===== config.mk =====
export PLATFORM = ihp-sg13g2
export DESIGN_NAME = pipe_perf_monitor_flat
export DESIGN_NICKNAME = d
export VERILOG_FILES = /design/src/rtl/pipe_perf_monitor_pkg.sv /design/src/rtl/pipe_perf_monitor_if.sv /design/src/rtl/pipe_perf_monitor_counter.sv /design/src/rtl/pipe_perf_monitor.sv /design/src/flat_wrapper.sv
export SDC_FILE = /design/constraint.sdc
export NUM_CORES = 1
export LEC_CHECK = 0
export BUFFER_PORTS_ARGS = -buffer_cell sg13g2_buf_2
export CAP_MARGIN = 30
export CORE_AREA = 20 20 185 220
export DETAILED_ROUTE_END_ITERATION = 10
export DIE_AREA = 0 0 205 240
export PLACE_DENSITY = 0.78
export SYNTH_ARGS = -nofsm -noshare
export SYNTH_HDL_FRONTEND = slang
export SYNTH_SLANG_ARGS = --single-unit

===== constraint.sdc =====
create_clock -name clk_i -period 1.7 [get_ports clk_i]
set_input_delay 0.17 -clock clk_i [delete_from_list [all_inputs] [get_ports clk_i]]
set_output_delay 0.17 -clock clk_i [all_outputs]
set_load 0.01 [all_outputs]

===== src/rtl/pipe_perf_monitor_pkg.sv =====
// Shared types for the pipeline performance monitor: counter select codes,
// FSM states and the default counter width.
package perf_pkg;

  localparam int PERF_CNT_W = 32;

  typedef enum logic [1:0] {
    CYC    = 2'd0,
    STALL  = 2'd1,
    FLUSH  = 2'd2,
    RETIRE = 2'd3
  } cnt_sel_e;

  typedef enum logic {
    RUN  = 1'b0,
    DONE = 1'b1
  } state_e;

endpackage


===== src/rtl/pipe_perf_monitor_if.sv =====
// Readout request/response port of the performance monitor; the requester
// uses the master modport, the monitor the slave modport.
interface pipe_perf_monitor_if #(
  parameter int CNT_W = 32
) ();

  logic             rd_req_i;
  logic [1:0]       rd_sel_i;
  logic             rd_valid_o;
  logic [CNT_W-1:0] rd_data_o;

  modport master (
    output rd_req_i,
    output rd_sel_i,
    input  rd_valid_o,
    input  rd_data_o
  );

  modport slave (
    input  rd_req_i,
    input  rd_sel_i,
    output rd_valid_o,
    output rd_data_o
  );

endinterface


===== src/rtl/pipe_perf_monitor_counter.sv =====
// One event counter with sticky overflow; wraps by default, saturates at
// all-ones when PERF_SAT_EN is defined.
module perf_event_counter #(
  parameter int W = 32
) (
  input  logic         clk,
  input  logic         rst_n,
  input  logic         inc,
  input  logic         hold,
  input  logic         clr,
  output logic [W-1:0] value,
  output logic         ovf
);

  localparam logic [W-1:0] ONE = W'(1);

  logic at_max;
  assign at_max = (value == {W{1'b1}});

  always_ff @(posedge clk) begin
    if (!rst_n) begin
      value <= '0;
      ovf   <= 1'b0;
    end else if (clr) begin
      value <= '0;
      ovf   <= 1'b0;
    end else if (inc && !hold) begin
      if (at_max) begin
        ovf <= 1'b1;
`ifdef PERF_SAT_EN
        value <= value;
`else
        value <= '0;
`endif
      end else begin
        value <= value + ONE;
      end
    end
  end

endmodule


===== src/rtl/pipe_perf_monitor.sv =====
// Pipeline performance monitor: cycle/stall/flush/retire counters, cycle-limit
// halt and a one-cycle-latency readout port. Saturating counters via PERF_SAT_EN.
module pipe_perf_monitor
  import perf_pkg::*;
#(
  parameter int CNT_W = PERF_CNT_W
) (
  input  logic                clk_i,
  input  logic                start_i,
  input  logic                stall_i,
  input  logic                branch_i,
  input  logic                flush_i,
  input  logic                retire_i,
  input  logic [CNT_W-1:0]    limit_i,
  input  logic                clear_i,
  pipe_perf_monitor_if.slave  rd,
  output logic                done_o,
  output logic [3:0]          ovf_o
);

  localparam logic [CNT_W-1:0] ONE = CNT_W'(1);

  state_e           state, state_nxt;
  logic             hold;
  logic             limit_hit;
  logic [CNT_W-1:0] cyc_val, stall_val, flush_val, ret_val;
  logic [CNT_W-1:0] rd_mux;
  logic             rd_valid_q;
  logic [CNT_W-1:0] rd_data_q;

  assign hold = (state == DONE);

  // A saturated cycle counter never advances, so cyc_val + 1 wrapping to 0
  // can never match a nonzero limit in either build.
  assign limit_hit = (limit_i != '0) && ((cyc_val + ONE) == limit_i);

  always_ff @(posedge clk_i) begin
    if (!start_i) begin
      state <= RUN;
    end else begin
      state <= state_nxt;
    end
  end

  always_comb begin
    state_nxt = state;
    if (clear_i) begin
      state_nxt = RUN;
    end else if (state == RUN && limit_hit) begin
      state_nxt = DONE;
    end
  end

  assign done_o = (state == DONE);

  perf_event_counter #(.W(CNT_W)) u_cyc (
    .clk(clk_i), .rst_n(start_i), .inc(1'b1), .hold(hold), .clr(clear_i),
    .value(cyc_val), .ovf(ovf_o[CYC])
  );

  perf_event_counter #(.W(CNT_W)) u_stall (
    .clk(clk_i), .rst_n(start_i), .inc(stall_i & ~branch_i), .hold(hold),
    .clr(clear_i), .value(stall_val), .ovf(ovf_o[STALL])
  );

  perf_event_counter #(.W(CNT_W)) u_flush (
    .clk(clk_i), .rst_n(start_i), .inc(flush_i), .hold(hold), .clr(clear_i),
    .value(flush_val), .ovf(ovf_o[FLUSH])
  );

  perf_event_counter #(.W(CNT_W)) u_retire (
    .clk(clk_i), .rst_n(start_i), .inc(retire_i), .hold(hold), .clr(clear_i),
    .value(ret_val), .ovf(ovf_o[RETIRE])
  );

  always_comb begin
    rd_mux = cyc_val;
    case (cnt_sel_e'(rd.rd_sel_i))
      CYC:     rd_mux = cyc_val;
      STALL:   rd_mux = stall_val;
      FLUSH:   rd_mux = flush_val;
      RETIRE:  rd_mux = ret_val;
      default: rd_mux = cyc_val;
    endcase
  end

  // Readout captures pre-update values, so a request alongside clear_i
  // still returns the count being cleared.
  always_ff @(posedge clk_i) begin
    if (!start_i) begin
      rd_valid_q <= 1'b0;
      rd_data_q  <= '0;
    end else begin
      rd_valid_q <= rd.rd_req_i;
      if (rd.rd_req_i) begin
        rd_data_q <= rd_mux;
      end
    end
  end

  assign rd.rd_valid_o = rd_valid_q;
  assign rd.rd_data_o  = rd_data_q;

endmodule


===== src/flat_wrapper.sv =====
// flat-port wrapper written by rule: the top's interface ports become plain ports
module pipe_perf_monitor_flat import perf_pkg::*;
#(
  parameter int CNT_W = PERF_CNT_W
)
  (clk_i, start_i, stall_i, branch_i, flush_i, retire_i, limit_i, clear_i, done_o, ovf_o, rd_rd_req_i, rd_rd_sel_i, rd_rd_valid_o, rd_rd_data_o);
  pipe_perf_monitor_if #(.CNT_W(CNT_W)) rd_i ();
  input  logic clk_i;
  input  logic start_i;
  input  logic stall_i;
  input  logic branch_i;
  input  logic flush_i;
  input  logic retire_i;
  input  logic [CNT_W-1:0] limit_i;
  input  logic clear_i;
  output logic done_o;
  output logic [3:0] ovf_o;
  input wire logic [$bits(rd_i.rd_req_i)-1:0] rd_rd_req_i;
  input wire logic [$bits(rd_i.rd_sel_i)-1:0] rd_rd_sel_i;
  output wire logic [$bits(rd_i.rd_valid_o)-1:0] rd_rd_valid_o;
  output wire logic [$bits(rd_i.rd_data_o)-1:0] rd_rd_data_o;
  assign rd_i.rd_req_i = rd_rd_req_i;
  assign rd_i.rd_sel_i = rd_rd_sel_i;
  assign rd_rd_valid_o = rd_i.rd_valid_o;
  assign rd_rd_data_o = rd_i.rd_data_o;
  pipe_perf_monitor #(.CNT_W(CNT_W)) u_core (.clk_i(clk_i), .start_i(start_i), .stall_i(stall_i), .branch_i(branch_i), .flush_i(flush_i), .retire_i(retire_i), .limit_i(limit_i), .clear_i(clear_i), .rd(rd_i), .done_o(done_o), .ovf_o(ovf_o));
endmodule

==> results of run 1 <==
## layout make-up
| class | instances | share of cell area, % |
|---|---|---|
| multi-input combinational | 708 | 39.5 |
| clock inverter | 6 | 0.149 |
| sequential | 166 | 37.1 |
| inverter | 38 | 0.943 |
| timing repair buffer | 257 | 9.93 |
| tie | 166 | 5.49 |
| clock buffer | 49 | 6.86 |
## registers in the layout (all words and copies together) (netlist names)
signal,flops
u_core.rd.rd_data_o,32
u_core.u_cyc.value,32
u_core.u_flush.value,32
u_core.u_retire.value,32
u_core.u_stall.value,32
u_core.done_o,1
u_core.rd.rd_valid_o,1
u_core.u_cyc.ovf,1
u_core.u_flush.ovf,1
u_core.u_retire.ovf,1
u_core.u_stall.ovf,1
## synth_stat cells
cell type        number
sg13g2_and2_1        49
sg13g2_nor2b_1       16
sg13g2_a221oi_1       2
sg13g2_buf_2          7
sg13g2_nor3_1        22
sg13g2_o21ai_1       11
sg13g2_xor2_1        59
sg13g2_buf_1         73
sg13g2_a22oi_1        1
sg13g2_or3_1          2
sg13g2_buf_4          4
sg13g2_nand3_1       42
sg13g2_or4_1          4
sg13g2_nor3_2         4
sg13g2_or2_1          6
sg13g2_a21o_1         2
sg13g2_nand4_1       28
sg13g2_nand2_1       67
sg13g2_buf_16         1
sg13g2_nand3b_1       6
sg13g2_inv_1         38
sg13g2_xnor2_1       90
sg13g2_and4_1        12
sg13g2_nor4_1        19
sg13g2_tiehi          1
sg13g2_and3_1         9
sg13g2_dfrbpq_1     166
sg13g2_nor2_1       156
sg13g2_nand2b_1       7
sg13g2_mux4_1        32
sg13g2_mux2_1        39
sg13g2_a21oi_1       15
sg13g2_nor4_2         8
## metal layers
| layer | global-route usage, % | wire, µm | vias to the layer above |
|---|---|---|---|
| Metal2 | 24.0 | 19200 | 3377 |
| Metal3 | 13.8 | 14200 | 206 |
| Metal4 | 0.134 | 1300 | 0 |
| Metal5 | 0 | 0 | - |
| Metal1 | - | - | 4135 |
## power breakdown
part | internal [mW] | switching [mW]
combinational | 0.174 | 0.196
sequential | 5.30 | 0.00296
clock | 2.80 | 1.29
total | 8.28 | 1.49
## worst register-to-register path, delay by kind of cell (launching register included)
kind / cells / stage delay, ps
and+or+nand+nor: 5 / 800
buffers and inverters: 1 / 150
xor gates and xnor gates: 1 / 90
AOI/OAI and AO/OA: 2 / 350
DFF: 1 / 190
## worst max-delay path by stage
stage	endpoint	cells after the start	from
2_1_floorplan	u_core.u_retire.value[31]$_SDFFE_PP0P_	11	u_core.done_o$_SDFFE_PP0P_
3_3_place_gp	u_core.done_o$_SDFFE_PP0P_	9	u_core.u_cyc.value[4]$_SDFFE_PP0N_
3_5_place_dp	u_core.done_o$_SDFFE_PP0P_	10	u_core.u_cyc.value[1]$_SDFFE_PP0N_
4_1_cts	u_core.done_o$_SDFFE_PP0P_	10	u_core.u_cyc.value[5]$_SDFFE_PP0N_
5_1_grt	u_core.done_o$_SDFFE_PP0P_	9	u_core.u_cyc.value[1]$_SDFFE_PP0N_
6_report	u_core.done_o$_SDFFE_PP0P_	9	u_core.u_cyc.value[1]$_SDFFE_PP0N_
## cell usage in the layout (no fill, tap or decap), drive strengths merged
master    n
buf     306
tiehi   166
dfrbpq  166
nor2    156
xnor2    90
nand2    67
xor2     59
and2     49
inv      44
nand3    42
mux2     39
mux4     32
nand4    28
nor4     27
nor3     26
nor2b    16
a21oi    15
and4     12
o21ai    11
and3      9
nand2b    7
nand3b    6
or2       6
or4       4
or3       2
a21o      2
a221oi    2
a22oi     1
## cells by family after synthesis
group           Yosys count  synth area share, %
mux                      71                 11.0
xor+xnor                149                 12.3
other cells               1               0.0414
simple gates            457                 23.4
buf+inv                 123                 5.15
flops                   166                 46.4
compound gates           31                 1.72
## per-stage QoR
step	worst slack (ps)	instances	power, mW
after floorplan	-5.93	1163	5.60
after global placement	-150	1295	5.70
after detailed placement	-154	1295	5.71
after CTS	-59.3	1376	9.79
after global routing	-197	1390	10.0
final	-73.5	1390	9.76
## repair_timing
action,in CTS,in global routing
gates resized for setup,19,41
hold endpoints to repair,0,0
setup buffers,26,18
cloned,0,0
setup endpoints to repair,17,30
pin swaps,21,22
==> implementation parameters, run 1 <==
Parameter                              Value

Global routing
  Number of antenna violations at the first check in global routing    0
  Aggregate global routing overflow    0
  Pin count of the biggest net entering global routing    17
  Total global-route track usage    9.19%
  Vias in the first global route    7,616
  First-pass GRT wire length    51,900 µm

Timing
  Max Transition Viols Final    0
  Maximum achievable frequency    0.564 GHz
  Normalized max-slew margin    83.7%
  Worst Clk Skew    17.3 ps
  Setup Viol. Count Final    2
  Ratio of final minimum period to clock period    104%
  Min Hold Slack    83.5 ps
  Pins over their fanout limit    1
  Final Hold Vio Count    0
  Smallest setup slack after layout    -73.5 ps
  RSZ-0062 raised after global routing    true
  Final worst path period need    1770 ps
  Post-route setup TNS    -81.8 ps
  Least-Margin Pin Slew    409 ps

Synth
  Netlist cell types    33
  Netlist Area Pre-Place    17,500 µm²
  Top cell type's share of synthesized area    46.4%
  #FFs+latches synth    166
  Synthesized instance count    998
  Average footprint of a synthesized cell    17.6 µm²
  Largest cells by area after synthesis    sg13g2_dfrbpq_1 (46%), sg13g2_xnor2_1 (7.4%), sg13g2_mux4_1 (7.0%)
  Synth warn    1
  Cell type contributing the most total cell area after synthesis    sg13g2_dfrbpq_1
  Fraction of the yosys area taken by sequential cells    46.4%

Critical path
  Setup crit end kind    register
  Capture point of the worst reg-to-reg path    u_core.done_o$_SDFFE_PP0P_
  Delay of the slowest cell on the worst path    200 ps
  Data arrival time at the worst-slack endpoint    1970 ps
  Critical-path cell list    nand3_1 > buf_1 > nor4_2 > xnor2_1 > a221oi_1 > nand4_1 > nor4_2 > nand4_1 > o21ai_1
  Launching element type of the critical path    register
  Worst r2r path cells    9
  Critical path class    register to register
  Launch instance of the worst register-to-register path    u_core.u_cyc.value[1]$_SDFFE_PP0N_
  Maximum fanout count along the critical path    4
  Dominant delay contributor by cell family on the critical path    simple AND/OR/NAND/NOR gates
  Cell with the biggest individual delay on the critical path    sg13g2_o21ai_1
  Data required time of the worst path    1900 ps
  Worst path buffer plus inverter count    1
  Worst setup slack for register-to-register paths    -70 ps

Clocking
  # clock sinks    166
  Count of H-tree levels built during CTS    5
  CTS clock-pin slew for the worst setup and hold paths    30 ps
  Number of hold buffers added after cts    0
  Clock Tree Buf Depth    3
  Root Driver    sg13g2_buf_8
  Number of CTS-inserted buffers    49
  CTS tree    built
  Insertion delay to the later sink of the worst-skew pair    380 ps

Layout
  Fin area    21,900 µm²
  # diodes    0
  Final core utilization    67.8%
  Fraction of final layout cells sized beyond drive strength 1    15.3%
  Post-synthesis to final-layout area growth    25.1%
  Total of fill cells in the finished design    1,489
  Final net count    1,428
  Sequential standard cell area    8140 µm²
  Area of the multi-input gates    8670 µm²

Flow run
  Total of max-cap violations    0

Die
  Core outline area    32,400 µm²
  Effective utilization at floorplan    54.2%
  Num tapcells    0
  Vertical extent of the die    240 µm
  Horizontal extent of the die    205 µm
  Overall die area    49,200 µm²
  Row cnt    52
  I/O Pins    80

Detailed routing
  First-pass detailed-route iteration total    5
  Number of vias per cell    5.55
  DR vias    7,718
  Post-route ant nets    0
  Number of remaining DRC errors    0
  Wire length after detailed routing    34,600 µm
  Iteration-0 DRC count of the detailed router    419
  Routed len/inst    24.9 µm

Worst hold path
  Cell depth of the worst hold path    4
  Class of the most critical hold timing path    input port to register
  Beginning of the worst hold path    flush_i
  End point of the worst hold path    u_core.u_flush.value[0]$_SDFFE_PP0P_

Placement
  Routability Congestion    0.519
  HPWL after DPL    26,200 µm
  Number of buffer cells added on primary ports    79
  Placed Area    19,800 µm²

Status
  Violations in the final reports    max-fanout violations, negative setup slack
  Outcome    finished, violations left

Pwr
  Cell area power density    445 nW/µm²
  Worst vdd rail ir drop    0.0111 V
  Leakage power summed over all cells    784 nW
Note: power is estimated with default switching activity, not from simulation.
==> run 2, diff against run 1 <==
Settings changed: TNS_END_PERCENT set to 1.
==> run 2 against run 1 <==
  * The run still ends with max-fanout violations, negative setup slack unresolved
  * Final cell count is 0.29% lower
  * Critical path type unchanged
  * Non-clock buffer count is 4 lower
  * Highest routed layer is now Metal5
  * Sequential power about the same
  * Hold slack worse by 9.2 ps
  * Utilization is 0.61 points lower
  * Clock skew down 11 ps
  * First-iteration DRC count rose by 4.3%
==> implementation parameters, run 2 (synthesized netlist as in run 1, its figures left out) <==
Parameter                              Value

Status
  Outcome    finished, violations left
  Violations in the final reports    max-fanout violations, negative setup slack

Die
  Row cnt    52 (unchanged)
  Horizontal extent of the die    205 µm (unchanged)
  Overall die area    49,200 µm² (unchanged)
  I/O Pins    80 (unchanged)
  Num tapcells    0 (unchanged)
  Core outline area    32,400 µm² (unchanged)
  Effective utilization at floorplan    54.2% (unchanged)
  Vertical extent of the die    240 µm (unchanged)

Detailed routing
  Post-route ant nets    0 (unchanged)
  Iteration-0 DRC count of the detailed router    437 (+4.3%)
  Routed len/inst    24.8 µm (-0.55%)
  Number of remaining DRC errors    0 (unchanged)
  First-pass detailed-route iteration total    5 (unchanged)
  DR vias    7,723 (+0.065%)
  Number of vias per cell    5.57 (+0.35%)
  Wire length after detailed routing    34,300 µm (-0.84%)

Critical path
  Maximum fanout count along the critical path    4 (unchanged)
  Most prevalent standard cell on the critical path    sg13g2_nand4_1
  Worst setup slack for register-to-register paths    -110 ps (-30 ps)
  Launching element type of the critical path    register
  Data arrival time at the worst-slack endpoint    2020 ps (+50 ps)
  Critical-path cell list    nand4_1 > buf_2 > nor4_2 > buf_2 > nand4_1 > xor2_1 > nand3b_1 > a22oi_1 > nand4_1 > o21ai_1
  Critical path class    register to register
  Data required time of the worst path    1910 ps (about the same)
  Capture point of the worst reg-to-reg path    u_core.done_o$_SDFFE_PP0P_
  Worst path buffer plus inverter count    2 (+1)
  Dominant delay contributor by cell family on the critical path    simple AND/OR/NAND/NOR gates
  Setup crit end kind    register
  Worst r2r path cells    10 (+1)
  Delay of the slowest cell on the worst path    200 ps (about the same)
  Launch instance of the worst register-to-register path    u_core.u_cyc.value[3]$_SDFFE_PP0N_
  Cell with the biggest individual delay on the critical path    sg13g2_nand4_1

Global routing
  Aggregate global routing overflow    0 (unchanged)
  First-pass GRT wire length    53,000 µm (+2.2%)
  Total global-route track usage    9.32% (+0.14 points)
  Vias in the first global route    7,689 (+0.96%)
  Pin count of the biggest net entering global routing    17 (unchanged)
  Number of antenna violations at the first check in global routing    0 (unchanged)

Worst hold path
  Beginning of the worst hold path    flush_i
  Cell depth of the worst hold path    4 (unchanged)
  Class of the most critical hold timing path    input port to register
  End point of the worst hold path    u_core.u_flush.value[0]$_SDFFE_PP0P_

Timing
  Maximum achievable frequency    0.553 GHz (-1.9%)
  Normalized max-slew margin    84.3% (+0.61 points)
  Setup Viol. Count Final    1 (-1)
  Pins over their fanout limit    1 (unchanged)
  Smallest setup slack after layout    -108 ps (-34.7 ps)
  Worst Clk Skew    6.32 ps (-11.0 ps)
  RSZ-0062 raised after global routing    true
  Ratio of final minimum period to clock period    106% (+2.0 points)
  Max Transition Viols Final    0 (unchanged)
  Least-Margin Pin Slew    394 ps (-15.2 ps)
  Final worst path period need    1810 ps (+34.7 ps)
  Final Hold Vio Count    0 (unchanged)

Placement
  Number of buffer cells added on primary ports    79 (unchanged)
  Placed Area    19,900 µm² (+0.53%)
  Routability Congestion    0.512 (-1.4%)
  HPWL after DPL    27,000 µm (+2.9%)

Layout
  Most common library cell in the layout ignoring fill and taps    sg13g2_tiehi
  Total of fill cells in the finished design    1,538 (+3.3%)
  # diodes    0 (unchanged)
  Post-synthesis to final-layout area growth    23.9%
  Final core utilization    67.2% (-0.61 points)
  Fin area    21,700 µm² (-0.89%)
  Final net count    1,424 (-0.28%)
  Fraction of final layout cells sized beyond drive strength 1    13.3% (-1.9 points)
  Leading cell types in the layout, fill and taps excluded    sg13g2_tiehi (166), sg13g2_dfrbpq_1 (162), sg13g2_nor2_1 (152)

Flow run
  Total of max-cap violations    0 (unchanged)

Pwr
  Worst vdd rail ir drop    0.00658 V (-40%)
  Cell area power density    450 nW/µm² (+0.99%)
  Leakage power summed over all cells    787 nW (+0.37%)
  Total power after layout    9.77 mW (about the same)

Clocking
  Clock Tree Buf Depth    3 (unchanged)
  Count of H-tree levels built during CTS    5 (unchanged)
  CTS clock-pin slew for the worst setup and hold paths    30 ps (about the same)
  Root Driver    sg13g2_buf_8
  Number of CTS-inserted buffers    49 (unchanged)
  CTS tree    built
  # clock sinks    166 (unchanged)
  Insertion delay to the later sink of the worst-skew pair    370 ps (about the same)
[run 2: cell count changes in the layout (fill, tap and decap cells not counted), moves of 2 or more]
cell            delta
sg13g2_nor3_2      -2
sg13g2_a21oi_1     +2
sg13g2_nand2_1     +3
sg13g2_buf_2       -3
sg13g2_a21oi_2     -2
sg13g2_buf_8       -4
sg13g2_nand2_2     -3
sg13g2_nor2_2      -8
sg13g2_nor3_1      +2
sg13g2_nor4_1      +2
sg13g2_buf_1       +4
sg13g2_nor2_1      +8
sg13g2_nor4_2      -2
sg13g2_buf_4       -2
[run 2: report_power, final]
group	switching (mW)	internal [mW]	total (mW)
clock network	1.30	2.80	4.10
logic	0.196	0.175	0.371
registers	0.00307	5.30	5.30
[run 2: area by class of cell]
| class | instances | area (µm²) | share of cell area (%) |
|---|---|---|---|
| multi-input combinational | 708 | 8580 | 39.5 |
| sequential | 166 | 8140 | 37.4 |
| timing repair buffer | 253 | 2070 | 9.53 |
| clock buffer | 49 | 1500 | 6.92 |
| tie | 166 | 1200 | 5.54 |
| inverter | 38 | 207 | 0.951 |
| clock inverter | 6 | 32.7 | 0.150 |
[run 2: what timing repair did]
action | 4_1_cts | 5_1_grt
gates cloned | 0 | 0
setup buffers | 17 | 4
resized for setup | 15 | 14
pin swaps | 16 | 14
endpoints found under the hold margin | 2 | 0
hold buffers | 1 | 0
endpoints found under the setup margin | 7 | 29
[run 2: worst max path at each step]
stage	startpoint	to	slack, ps	depth (start not counted)
final	u_core.u_cyc.value[3]$_SDFFE_PP0N_	u_core.done_o$_SDFFE_PP0P_	-110	10
after global routing	u_core.u_cyc.value[3]$_SDFFE_PP0N_	u_core.done_o$_SDFFE_PP0P_	-210	10
after CTS	u_core.u_cyc.value[5]$_SDFFE_PP0N_	u_core.done_o$_SDFFE_PP0P_	-50	10
after detailed placement	u_core.u_cyc.value[4]$_SDFFE_PP0N_	u_core.done_o$_SDFFE_PP0P_	-200	10
after global placement	u_core.u_cyc.value[2]$_SDFFE_PP0N_	u_core.done_o$_SDFFE_PP0P_	-170	9
after floorplan	u_core.done_o$_SDFFE_PP0P_	u_core.u_retire.value[31]$_SDFFE_PP0P_	-6	11
[run 2: worst min-delay path: stages]
cell and delay, ps:
sg13g2_buf_2 70, sg13g2_nor2b_1 70, sg13g2_xnor2_1 70, sg13g2_nor2_1 30
[run 2: through the flow]
stage	hold WS (ps)	cells	setup TNS (ps)	worst slack, ps
2_1_floorplan	260	1163	-5.93	-5.93
3_3_place_gp	276	1309	-192	-166
3_5_place_dp	282	1309	-230	-201
4_1_cts	49.0	1382	-78.4	-47.7
5_1_grt	54.7	1386	-1210	-207
6_report	74.3	1386	-108	-108
[run 2: routing by layer]
layer	wire length [µm]	global-route usage, %	vias to the layer above
Metal1	-	-	4120
Metal2	19000	24.8	3383
Metal3	13900	13.6	218
Metal4	1380	0.107	2
Metal5	4	0	-
==> run 3, diff against run 2 <==
Settings changed: CORE_AREA 20 20 185 220 to 20 20 200 203, DIE_AREA 0 0 205 240 to 0 0 220 223.
==> run 3 against run 2 <==
  * The run still ends with max-fanout violations, negative setup slack unresolved
  * Sequential share of layout area increased by 0.22 points
  * Sequential cell count did not move
  * Cell area fell by 0.65%
  * Non-clock buffer count decreased by 22
  * Highest routed layer unchanged
  * Via count down 4.6%
  * Fmax increased by 5.7%
  * Final cell count shrank 1.6%
==> implementation parameters, run 3 (synthesized netlist as in run 1, its figures left out) <==
Parameter                              Value

Status
  Outcome    finished, violations left
  Violations in the final reports    max-fanout violations, negative setup slack

Global routing
  Metal2 track demand over resource in global routing    22.0% (-2.9 points)
  Top Usage Layer GRT    Metal2
  Metal4 track utilization from global routing    0% (-0.11 points)
  Number of antenna violations at the first check in global routing    0 (unchanged)
  Global Route Metal3 Usage    14.8% (+1.2 points)
  Total global-route track usage    8.98% (-0.34 points)
  Pin count of the biggest net entering global routing    17 (unchanged)
  Vias in the first global route    7,623 (-0.86%)
  Aggregate global routing overflow    0 (unchanged)
  First-pass GRT wire length    50,600 µm (-4.5%)

Detailed routing
  Number of remaining DRC errors    0 (unchanged)
  First-pass detailed-route iteration total    5 (unchanged)
  DR vias    7,365 (-4.6%)
  Iteration-0 DRC count of the detailed router    353 (-19%)
  Routed len/inst    23.8 µm (-3.9%)
  Number of vias per cell    5.40 (-3.1%)
  Wire length after detailed routing    32,500 µm (-5.4%)
  Post-route ant nets    0 (unchanged)

Timing
  Ratio of final minimum period to clock period    101% (-5.8 points)
  Pins over their fanout limit    1 (unchanged)
  Least-Margin Pin Slew    382 ps (-11.5 ps)
  Setup Viol. Count Final    2 (+1)
  Maximum achievable frequency    0.585 GHz (+5.7%)
  Final Hold Vio Count    0 (unchanged)
  Final worst path period need    1710 ps (-97.8 ps)
  RSZ-0062 raised after global routing    true
  Max Transition Viols Final    0 (unchanged)
  Normalized max-slew margin    84.7% (+0.46 points)
  Smallest setup slack after layout    -10.4 ps (+97.8 ps)
  Worst Clk Skew    9.02 ps (+2.70 ps)

Clocking
  # clock sinks    166 (unchanged)
  Count of H-tree levels built during CTS    5 (unchanged)
  Root Driver    sg13g2_buf_8
  Number of CTS-inserted buffers    49 (unchanged)
  Clock Tree Buf Depth    3 (unchanged)
  CTS tree    built
  CTS clock-pin slew for the worst setup and hold paths    30 ps (about the same)
  Number of hold buffers added after cts    0 (-1)
  Insertion delay to the later sink of the worst-skew pair    380 ps (about the same)

Layout
  Fraction of final layout cells sized beyond drive strength 1    13.9% (+0.51 points)
  Area of the multi-input gates    8590 µm² (about the same)
  # diodes    0 (unchanged)
  Sequential standard cell area    8130 µm² (about the same)
  Leading cell types in the layout, fill and taps excluded    sg13g2_tiehi (166), sg13g2_dfrbpq_1 (165), sg13g2_nor2_1 (152)
  Most common library cell in the layout ignoring fill and taps    sg13g2_tiehi
  Final core utilization    67.7% (+0.54 points)
  Post-synthesis to final-layout area growth    23.1%
  Final net count    1,402 (-1.5%)
  Total of fill cells in the finished design    1,476 (-4.0%)
  Fin area    21,600 µm² (-0.65%)

Pwr
  Cell area power density    451 nW/µm² (+0.28%)
  Worst vdd rail ir drop    0.00976 V (+48%)
  Leakage power summed over all cells    771 nW (-2.0%)

Worst hold path
  End point of the worst hold path    u_core.done_o$_SDFFE_PP0P_
  Beginning of the worst hold path    clear_i
  Cell depth of the worst hold path    3 (-1)
  Class of the most critical hold timing path    input port to register

Critical path
  Maximum fanout count along the critical path    5 (+1)
  Data required time of the worst path    1920 ps (about the same)
  Worst setup slack for register-to-register paths    -10 ps (+100 ps)
  Launch instance of the worst register-to-register path    u_core.u_cyc.value[16]$_SDFFE_PP0N_
  Capture point of the worst reg-to-reg path    u_core.done_o$_SDFFE_PP0P_
  Data arrival time at the worst-slack endpoint    1930 ps (-90 ps)
  Critical path class    register to register
  Levels on crit path    9 (-1)
  Worst r2r path cells    9 (-1)
  Delay of the slowest cell on the worst path    250 ps (+50 ps)
  Critical-path cell list    nand3_1 > nor4_2 > buf_1 > and3_1 > or4_1 > nand4_1 > nor4_2 > nand4_1 > o21ai_1
  Cell with the biggest individual delay on the critical path    sg13g2_dfrbpq_1
  Start point of the critical path    u_core.u_cyc.value[16]$_SDFFE_PP0N_
  Worst path buffer plus inverter count    1 (-1)
  Dominant delay contributor by cell family on the critical path    simple AND/OR/NAND/NOR gates
  Setup crit end kind    register
  Launching element type of the critical path    register

Placement
  Placed Area    19,900 µm² (-0.28%)
  Routability Congestion    0.539 (+5.4%)
  HPWL after DPL    25,700 µm (-4.9%)
  Number of buffer cells added on primary ports    79 (unchanged)

Die
  I/O Pins    80 (unchanged)
  Core outline area    31,900 µm² (-1.4%)
  Horizontal extent of the die    220 µm (+7.3%)
  Row cnt    47 (-9.6%)
  Num tapcells    0 (unchanged)
  Effective utilization at floorplan    55.0% (+0.80 points)
  Vertical extent of the die    223 µm (-7.1%)
  Overall die area    49,100 µm² (-0.28%)

Flow run
  Total of max-cap violations    0 (unchanged)
==> run 3: cell type report <==
class / count / area share, %
clock buffer: 49 / 6.96
clock inverter: 6 / 0.151
inverter: 38 / 0.958
multi-input combinational: 708 / 39.8
sequential: 166 / 37.7
tie: 166 / 5.58
timing repair buffer: 231 / 8.94
==> run 3: worst register-to-register path: stages, from the launching register on <==
cell	delay (ps)
sg13g2_dfrbpq_1	250
sg13g2_nand3_1	150
sg13g2_nor4_2	250
sg13g2_buf_1	130
sg13g2_and3_1	110
sg13g2_or4_1	110
sg13g2_nand4_1	150
sg13g2_nor4_2	110
sg13g2_nand4_1	140
sg13g2_o21ai_1	170
==> run 3: layer usage <==
metal | share of wire, % | wire length [µm]
Metal5 | 0.074 | 24
Metal4 | 2.2 | 730
Metal3 | 45 | 14500
Metal2 | 53 | 17200
==> run 3: report_power, final <==
part / switching, mW / internal (mW) / total, mW
sequential: 0.00289 / 5.30 / 5.30
clock: 1.27 / 2.80 / 4.07
combinational: 0.186 / 0.174 / 0.360
total: 1.46 / 8.27 / 9.74
==> run 3: what timing repair did <==
item	in CTS	in global routing
hold endpoints to repair	0	0
setup buffers	3	8
endpoints found under the setup margin	16	30
gates cloned	0	0
resized for setup	4	18
pin swaps	5	18
==> run 3: worst max path at each step <==
stage,end,slack [ps]
2_1_floorplan,u_core.u_retire.value[31]$_SDFFE_PP0P_,-6
3_3_place_gp,u_core.u_stall.value[23]$_SDFFE_PP0P_,-40
3_5_place_dp,u_core.u_stall.value[23]$_SDFFE_PP0P_,-130
4_1_cts,u_core.u_retire.ovf$_SDFFE_PP0P_,-10
5_1_grt,u_core.done_o$_SDFFE_PP0P_,-140
6_report,u_core.done_o$_SDFFE_PP0P_,-10
==> run 3: stage by stage <==
step                      hold WS (ps)  setup slack (ps)  setup TNS, ps  total power, mW  instances
after global routing              44.7              -136          -1270             9.97       1364
after floorplan                    260             -5.93          -5.93             5.60       1163
final                             48.8             -10.4          -12.5             9.74       1364
after CTS                         34.7             -13.4          -13.4             9.76       1356
after global placement             273             -40.8          -52.0             5.69       1298
after detailed placement           284              -134           -550             5.70       1298
